===== src/rtl/encryption_pkg.sv =====
// rtl/encryption_pkg.sv - shared width default and word type for the encryption datapath
package encryption_pkg;

  localparam int ENC_WIDTH_DEFAULT = 8;

  typedef logic [ENC_WIDTH_DEFAULT-1:0] enc_word_t;

endpackage : encryption_pkg


===== src/rtl/encryption_module_sync_if.sv =====
// rtl/encryption_module_sync_if.sv - streaming data/key in, masked word out
interface encryption_module_sync_if
  import encryption_pkg::*;
#(
  parameter int N = ENC_WIDTH_DEFAULT
);

  logic         in_valid;
  logic [N-1:0] data_in;
  logic [N-1:0] key;
  logic         out_valid;
  logic [N-1:0] data_out;

  // Source side drives words and keys, consumes results
  modport master (
    output in_valid,
    output data_in,
    output key,
    input  out_valid,
    input  data_out
  );

  // Cipher stage side
  modport slave (
    input  in_valid,
    input  data_in,
    input  key,
    output out_valid,
    output data_out
  );

endinterface : encryption_module_sync_if


===== src/rtl/encryption_mask_cell.sv =====
// rtl/encryption_mask_cell.sv - one-bit key mask: bit passes when key is 0, cleared when key is 1
module encryption_mask_cell (
  input  logic i_d,
  input  logic i_k,
  output logic o_q
);

  assign o_q = i_d & ~i_k;

endmodule : encryption_mask_cell


===== src/rtl/encryption_module_sync.sv =====
// rtl/encryption_module_sync.sv - registered bitwise key-masking cipher stage
module encryption_module_sync
  import encryption_pkg::*;
#(
  parameter int N = ENC_WIDTH_DEFAULT
) (
  input  logic                     clk,
  input  logic                     rst_n,
  encryption_module_sync_if.slave  bus
);

  logic [N-1:0] w_result;
  logic [N-1:0] r_data_out;
  logic         r_out_valid;

  // Bit-sliced mask array; each bit is independent so no cross-bit logic exists
  for (genvar g = 0; g < N; g++) begin : g_cell
    encryption_mask_cell u_cell (
      .i_d (bus.data_in[g]),
      .i_k (bus.key[g]),
      .o_q (w_result[g])
    );
  end

  // Output register: reset wins over a valid word; data holds while idle so junk on idle inputs is ignored
  always_ff @(posedge clk) begin
    if (!rst_n) begin
      r_data_out  <= '0;
      r_out_valid <= 1'b0;
    end else if (bus.in_valid) begin
      r_data_out  <= w_result;
      r_out_valid <= 1'b1;
    end else begin
      r_out_valid <= 1'b0;
    end
  end

  assign bus.data_out  = r_data_out;
  assign bus.out_valid = r_out_valid;

endmodule : encryption_module_sync


===== src/flat_wrapper.sv =====
// flat-port wrapper written by rule: the top's interface ports become plain ports
module encryption_module_sync_flat import encryption_pkg::*;
#(
  parameter int N = ENC_WIDTH_DEFAULT
)
  (clk, rst_n, bus_in_valid, bus_data_in, bus_key, bus_out_valid, bus_data_out);
  encryption_module_sync_if #(.N(N)) bus_i ();
  input  logic clk;
  input  logic rst_n;
  input wire logic [$bits(bus_i.in_valid)-1:0] bus_in_valid;
  input wire logic [$bits(bus_i.data_in)-1:0] bus_data_in;
  input wire logic [$bits(bus_i.key)-1:0] bus_key;
  output wire logic [$bits(bus_i.out_valid)-1:0] bus_out_valid;
  output wire logic [$bits(bus_i.data_out)-1:0] bus_data_out;
  assign bus_i.in_valid = bus_in_valid;
  assign bus_i.data_in = bus_data_in;
  assign bus_i.key = bus_key;
  assign bus_out_valid = bus_i.out_valid;
  assign bus_data_out = bus_i.data_out;
  encryption_module_sync #(.N(N)) u_core (.clk(clk), .rst_n(rst_n), .bus(bus_i));
endmodule

===== config.mk =====
export PLATFORM = asap7
export DESIGN_NAME = encryption_module_sync_flat
export DESIGN_NICKNAME = d
export VERILOG_FILES = /design/src/rtl/encryption_pkg.sv /design/src/rtl/encryption_module_sync_if.sv /design/src/rtl/encryption_mask_cell.sv /design/src/rtl/encryption_module_sync.sv /design/src/flat_wrapper.sv
export SDC_FILE = /design/constraint.sdc
export NUM_CORES = 1
export LEC_CHECK = 0
export BUFFER_PORTS_ARGS = -buffer_cell BUFx2_ASAP7_75t_R
export CAP_MARGIN = 0
export CORE_UTILIZATION = 30
export CORNER = BC
export CTS_CLUSTER_SIZE = 24
export DETAILED_ROUTE_END_ITERATION = 10
export GPL_ROUTABILITY_DRIVEN = 0
export PLACE_DENSITY = 0.64
export REMOVE_ABC_BUFFERS = 1
export SYNTH_ARGS = -nofsm -noshare
export SYNTH_HDL_FRONTEND = slang
export SYNTH_HIERARCHICAL = 1
export SYNTH_MINIMUM_KEEP_SIZE = 0
export SYNTH_SLANG_ARGS = --single-unit

===== constraint.sdc =====
# times in ps, capacitances in fF
create_clock -name clk -period 102 [get_ports clk]
set_clock_uncertainty 15 [all_clocks]
set_input_delay 10.2 -clock clk [delete_from_list [all_inputs] [get_ports clk]]
set_output_delay 10.2 -clock clk [all_outputs]
set_load 10 [all_outputs]

Word-level counts from Yosys, hierarchy flattened
Index checks and enable logic that the tools add are counted.
{ "word_totals": {"elab_cells": 19, "out_inout_bits": 9, "ff_bits": 9, "mem_count": 0, "ramBits": 0, "input_bits": 19, "latchBits": 0, "rom_bits": 0} }
{ "op_classes": {"eq_ne": 0, "n_mux": 1, "n_mul": 0, "order_cmp": 0, "n_bitwise": 16, "addsub": 0, "div": 0, "n_shift": 0, "reduce_logical": 0} }
{ "ops": {"columns": ["cell", "count"], "rows": [
  ["bitwise AND 1 bit", 8],
  ["NOT 1 bit", 8],
  ["2-to-1 mux 1 bit", 1]
]} }

Depth between registers and ports, before layout
Gate-level depths: netlist (run 1).
{ "depth": {"ltp_word": 2, "ltp_mapped": 4, "ltp_nobuf": 4} }

Modules after synthesis
The synthesis (run 1) kept the hierarchy.
{ "modules_own_cells": {"columns": ["mod", "cells_each", "seq_area_each_um2", "area_each_um2", "instances"], "rows": [
  ["encryption_module_sync", 45, 2.624, 5.599, 1],
  ["encryption_mask_cell", 2, 0.000, 0.204, 8]
]} }

Worst setup path before layout (run 1)
OpenSTA, ideal clock, no wires.
{ "synth_path": {"path_type": "register to output", "start": "register u_core.r_data_out[0], in the netlist u_core/bus.data_out[0]", "end": "output bus_data_out[0]", "arrival_time_ps": 70.1, "slack_ps": 6.7, "path_buffers": 0, "path_stages_with_launch": 2, "path_cell_list": "DFFHQNx1 INVx1"} }
{ "synth_rtl": {"columns": ["item", "line", "source"], "rows": [
  ["from (decl)", "encryption_module_sync.sv:13", "logic [N-1:0] r_data_out;"],
  ["from (signal assigned)", "encryption_module_sync.sv:31", "r_data_out <= w_result;"],
  ["to (decl)", "flat_wrapper.sv:14", "output wire logic [$bits(bus_i.data_out)-1:0] bus_data_out;"]
]} }
No word-level cell between the ends.

Worst setup path in the final report (run 1)
{ "layout_path": {"start": "register u_core.r_data_out[0], in the netlist u_core/bus.data_out[0]", "end": "output bus_data_out[0]"} }
No word-level cell between the ends.

==> impl_results.md, run 1 <==
- Outcome: finished, violations left
- Failing checks: negative setup slack
- Core Region: 22.31 um^2
- CTS tree: done
- Largest family of logic cells by synthesized area: simple AND/OR/NAND/NOR gates
- Critical Path Source Type: flip-flop
- Pins Over Slew Limit: 0
- Final instance area: ~12 um^2
- Maximum VDD drop: around 10 mV
- Total GRT Usage: 0.03563
- Critical Path Source: u_core/bus.data_out[0]$_SDFFE_PN0P_
- Simple-gate portion of the synthesized area: 0.3750
- RSZ-0062 raised after global routing: yes
- #FFs+latches synth: 9
- N_diodes: 0
- Tot Pwr: about 400 uW
- CP max FO: 2
- Final wirelength: 122 um
- CP Capture Point: bus_data_out[0]
- Worst r2r src: u_core/bus.data_out[6]$_SDFFE_PN0P_
- GRT M2 Usage: 0.05802
- First-pass GRT wire length: 217 um
- Die Span X: about 6.9 um
- Post-Place Cells: 120
- Top-area cell type share of the netlist area: 0.3629
- Fin worst setup slack: -21.19 ps
- DRC viols: 0
- Detail Route Antenna Nets: 0
- # nets final: 121
- HPWL Detailed: 98.90 um
- Via density: 3.978
- Clock transition at path regs: approximately 14 ps
- CTS root buf: BUFx2
- CTS H-Tree Depth: 1
- Skew-Pair Late Insertion Delay: 29 ps
- Clk sinks: 9
- Crit Path Category: flip-flop to primary output
- Synth top area cells: DFFHQNx1, AND2x4, OA21x2, AND2x2, NOR2x1
- Die height: between 6 and 7 um
- Actual transition at the worst max-transition pin: 53.24 ps
- Gr busiest metal: M2
- Mean routed wirelength per cell: 0.9037 um
- Fin Setup TNS: -168.1 ps
- Slew HR: 0.8336
- M3 Use GR: 0.05787
- Worst r2r dst: u_core/bus.data_out[6]$_SDFFE_PN0P_
- Worst hold path type: primary input to flip-flop
- Commonest non-fill, non-tap cell in the layout: BUFx2
- Area grow syn2layout: 65.92%
- Max Fclk: slightly above 8000 MHz
- Non-filler cells, final: 135
- Yosys warns: 41
- Final period demand of the worst path: about 120 ps
- Sequential element share of the synthesized area: 0.3629
- CTS Buf Count: 3
- Placed standard-cell area: 9.973 um^2
- Share of cells above drive strength 1: 0.7426
- Post-synthesis xor/xnor area fraction: 0
- Gr ovfl total: 0
- Largest net degree at the start of global routing: 18
- Fin util: 0.5379
- Initial Util: 0.3242
- Pre-antenna DRT Iters: 2
- Period utilisation layout: 1.208
- Die area: 47.73 um^2
- # IOs: 28
- Drt first-iter violations: 9
- FF-to-FF setup slack: between 2 and 3 ps
- Final setup violation count: 9
- Area share of fa/ha/maj cells after synthesis: 0
- Largest area contributor in the netlist: DFFHQNx1
- Crit path DAT: 98 ps
- Mean Syn Cell Area: between 0.1 and 0.15 um^2
- Endpoint type of the worst setup path: primary output
- Longest Clk Path Bufs: 2
- Max-Cap Viols: 0
- Power density over the cells: 33000 nW/um^2
- Data required time of the worst path: 77 ps
- Distinct cells, synth: 9
- DR vias: 537
- Reg2reg path depth: 3
- Complex-gate fraction of the synthesized area: 0.1129
- Grt M4 use: 0.03945
- Cell count after synthesis: 61
- Most frequent cells in the layout: BUFx2, BUFx6f, INVx1, AND2x4, DFFHQNx1
- Port Buf Inserts: 27
- Final hold vios: 0
- Synthesized area: a little over 7 um^2
- Leak Pwr: 0.009134 uW
- Vias in the first global route: about 600
- Site Rows: 17
==> cells by family after synthesis <==
| group | count (synthesis) |
|---|---|
| flip-flops | 9 |
| buffers and inverters | 19 |
| AND/OR/NAND/NOR | 25 |
| AO/OA/AOI/OAI | 8 |
==> per-stage QoR <==
stage	setup slack [ps]	hold slack, ps
2_1_floorplan	6.712	-4.567
3_3_place_gp	-6.946	18.74
3_5_place_dp	-8.251	18.99
4_1_cts	-23.28	3.013
5_1_grt	-24.89	2.976
6_report	-21.19	3.134
==> how the worst min path moves through the flow <==
stage	depth (start not counted)	end	slack (ps)	startpoint
after detailed placement	2	u_core/bus.data_out[6]$_SDFFE_PN0P_	19	rst_n
final	4	u_core/bus.out_valid$_SDFF_PN0_	3	rst_n
after global routing	4	u_core/bus.out_valid$_SDFF_PN0_	3	rst_n
after global placement	2	u_core/bus.data_out[1]$_SDFFE_PN0P_	19	rst_n
after CTS	4	u_core/bus.out_valid$_SDFF_PN0_	3	rst_n
after floorplan	1	u_core/bus.data_out[0]$_SDFFE_PN0P_	-5	rst_n
==> layer usage <==
layer / vias to the layer above / wire length [um]
M1: 251 / -
M2: 241 / 44
M3: 35 / 44
M4: 10 / 21
M5: 0 / 11
M6: 0 / 0
M7: - / 0
==> synth_stat cells (all sizes together) <==
master,count
BUF,2
DFFHQN,9
OA21,8
AND2,17
NOR2,8
INV,17
==> layout make-up <==
| type | instances | area (um^2) |
|---|---|---|
| Sequential cell | 9 | 2.624 |
| Tap cell | 34 | 0.9914 |
| Inverter | 17 | 0.8602 |
| Timing Repair Buffer | 38 | 3.543 |
| Multi-Input combinational cell | 33 | 3.528 |
| Clock buffer | 4 | 0.4520 |
| Fill cell | 127 | 10.31 |
==> flip-flops by register name (all words and copies together) (netlist names) <==
name and cells:
u_core/bus.out_valid 1, u_core/bus.data_out 8
==> what timing repair did <==
item,CTS,global route
hold endpoints to repair,9,0
resized for setup,27,0
setup buffers,5,3
hold buffers,3,0
endpoints found under the setup margin,9,11
==> power breakdown <==
group / switching (uW) / internal, uW
clock network: 50.0 / 105
logic: 45.5 / 53.6
registers: 2.78 / 139
==> worst max-delay path: stages (launching register included) <==
cell      delay, ps
DFFHQNx1         40
INVx1            11
BUFx6f           17
Power figures use the tool's default switching activity.
==> run 2: changes to the inputs <==
CORE_UTILIZATION = 45   (was 30)
PLACE_DENSITY = 0.85   (was 0.64)
==> run 2 against run 1 <==
  * The flow still finishes with violations (negative setup slack)
  * Maximum frequency up 0.22%
  * Flip-flop and latch count is the same
  * Routed wire length grew 13%
  * Clock-buffer cell count is the same
  * Design area fell by 2.8%
  * Global-route usage increased by 2.0 points
  * Critical path type unchanged
  * Critical endpoint is now bus_data_out[4]
  * Largest cell class unchanged
  * Largest power group is now registers
==> impl_results.md, run 2 (same netlist as run 1, synthesis figures left out) <==
- Mean routed wirelength per cell: 1.070 um
- Pre-antenna DRT Iters: 4
- Period utilisation layout: 1.205
- Data required time of the worst path: about 77 ps
- Power density over the cells: 29330 nW/um^2
- Commonest non-fill, non-tap cell in the layout: BUFx2
- Drt first-iter violations: 5
- Crit path DAT: a little under 100 ps
- CP max FO: 2
- Skew-Pair Late Insertion Delay: 28 ps
- Final period demand of the worst path: 122.9 ps
- First-pass GRT wire length: 240 um
- Clk sinks: 9
- CTS H-Tree Depth: 1
- Vias in the first global route: 605
- Port Buf Inserts: 27
- CTS Buf Count: 3
- Worst Hold End: u_core/bus.out_valid$_SDFF_PN0_
- Slew HR: 0.8328
- Most frequent cells in the layout: BUFx2, BUFx6f, INVx1, AND2x4, DFFHQNx1
- DR WL M3: approximately 65 um
- Die area: around 36 um^2
- Critical Path Source Type: flip-flop
- Final setup violation count: 9
- # nets final: 121
- CTS tree: done
- Gr ovfl total: 0
- Area grow syn2layout: 61.28%
- Final wirelength: 138 um
- # IOs: 28
- Failing checks: negative setup slack
- Outcome: finished, violations left
- Initial Util: 0.4853
- Die Span X: approximately 6.0 um
- Hold_ws: about 4.3 ps
- Net Sw Power: just under 100 uW
- WL M4: 15 um
- Maximum VDD drop: 7.585 mV
- Max-Cap Viols: 0
- Reg2reg path depth: 3
- Longest Clk Path Bufs: 2
- Site Rows: 14
- Switching share of power: 0.2844
- Worst Hold Depth: 2
- Worst hold path type: primary input to flip-flop
- Seq pwr share: 0.415
- Leak Pwr: 0.008949 uW
- Actual transition at the worst max-transition pin: 53.49 ps
- Clock transition at path regs: 14 ps
- HPWL Detailed: around 100 um
- Max Fclk: 8136 MHz
- Placed standard-cell area: 9.798 um^2
- Worst r2r src: u_core/bus.data_out[6]$_SDFFE_PN0P_
- Core Region: around 15 um^2
- M2 wire length: ~44 um
- Largest net degree at the start of global routing: 18
- Post-place setup slack: -7.545 ps
- FF-to-FF setup slack: roughly 2.2 ps
- Fin worst setup slack: -20.91 ps
- Detail Route Antenna Nets: 0
- Via density: 4.310
- N_diodes: 0
- Crit Path Category: flip-flop to primary output
- Clock power share: 0.293
- Fin util: 0.7828
- Total GRT Usage: 0.05595
- Die height: 6.008 um
- Max FFs per register: 8
- Worst r2r dst: u_core/bus.data_out[6]$_SDFFE_PN0P_
- DR vias: ~560
- Max incr delay on CP: 40 ps
- Share of cells above drive strength 1: 0.7426
- Internal power: 244.8 uW
- Final hold vios: 0
- CTS root buf: BUFx2
- RSZ-0062 raised after global routing: yes
- Pins Over Slew Limit: 0
- DRC viols: 0
- Gate power share: 0.292
- Endpoint type of the worst setup path: primary output
- Final instance area: ~12 um^2
- Fin Setup TNS: -166.9 ps
- Worst path cell trace: INVx1, BUFx6f
- Crit-path slowest cell: DFFHQNx1
- HP Start: bus_in_valid
run 2: changes by cell type in the layout (fill, tap and decap cells not counted):
cell | previous run | this run
BUFx12 | 1 | 0
BUFx2 | 24 | 25
run 2: what timing repair did:
| action | in CTS | in global routing |
|---|---|---|
| setup buffers | 8 | 0 |
| setup endpoints to repair | 9 | 10 |
| hold endpoints to repair | 9 | 0 |
| hold buffers | 3 | 0 |
| pin swaps | 0 | 0 |
| resized for setup | 27 | 0 |
run 2: power by group through the flow:
stage / logic, uW / clock network (uW) / registers [uW]
6_report: 99.8 / 100 / 142
4_1_cts: 99.7 / 99.5 / 142
3_5_place_dp: 80.7 / 0 / 147
5_1_grt: 103 / 104 / 142
2_1_floorplan: 49.6 / 0 / 147
3_3_place_gp: 79.7 / 0 / 147
run 2: critical path, delay by kind of cell, from the launching register on:
kind | cells | cell delay [ps]
buf+inv | 2 | 28
flops | 1 | 40
run 2: per-layer routing:
layer / share of wire / GRT usage
M2: 0.32 / 0.08574
M3: 0.47 / 0.1115
M4: 0.11 / 0.03739
M5: 0.094 / 0.04218
M6: 0 / 0
M7: 0 / 0
run 2: how the worst max path moves through the flow:
stage | startpoint | end | slack [ps] | cells after the start
2_1_floorplan | u_core/bus.data_out[0]$_SDFFE_PN0P_ | bus_data_out[0] | 7 | 1
3_3_place_gp | bus_in_valid | u_core/bus.data_out[5]$_SDFFE_PN0P_ | -6 | 3
3_5_place_dp | bus_in_valid | u_core/bus.data_out[5]$_SDFFE_PN0P_ | -8 | 3
4_1_cts | u_core/bus.data_out[4]$_SDFFE_PN0P_ | bus_data_out[4] | -20 | 2
5_1_grt | u_core/bus.data_out[7]$_SDFFE_PN0P_ | bus_data_out[7] | -24 | 2
6_report | u_core/bus.data_out[4]$_SDFFE_PN0P_ | bus_data_out[4] | -21 | 2
run 2: stage by stage:
stage                     power (uW)  instances
after global placement         226.6        114
after global routing           349.2        129
after CTS                      341.2        129
after detailed placement       227.7        114
after floorplan                196.2         59
final                          342.1        129
run 2: layout make-up:
type | instances | area (um^2)
Tap cell | 28 | 0.8165
Clock buffer | 4 | 0.2916
Timing Repair Buffer | 38 | 3.543
Multi-Input combinational cell | 33 | 3.528
Fill cell | 83 | 3.237
Inverter | 17 | 0.8602
Sequential cell | 9 | 2.624
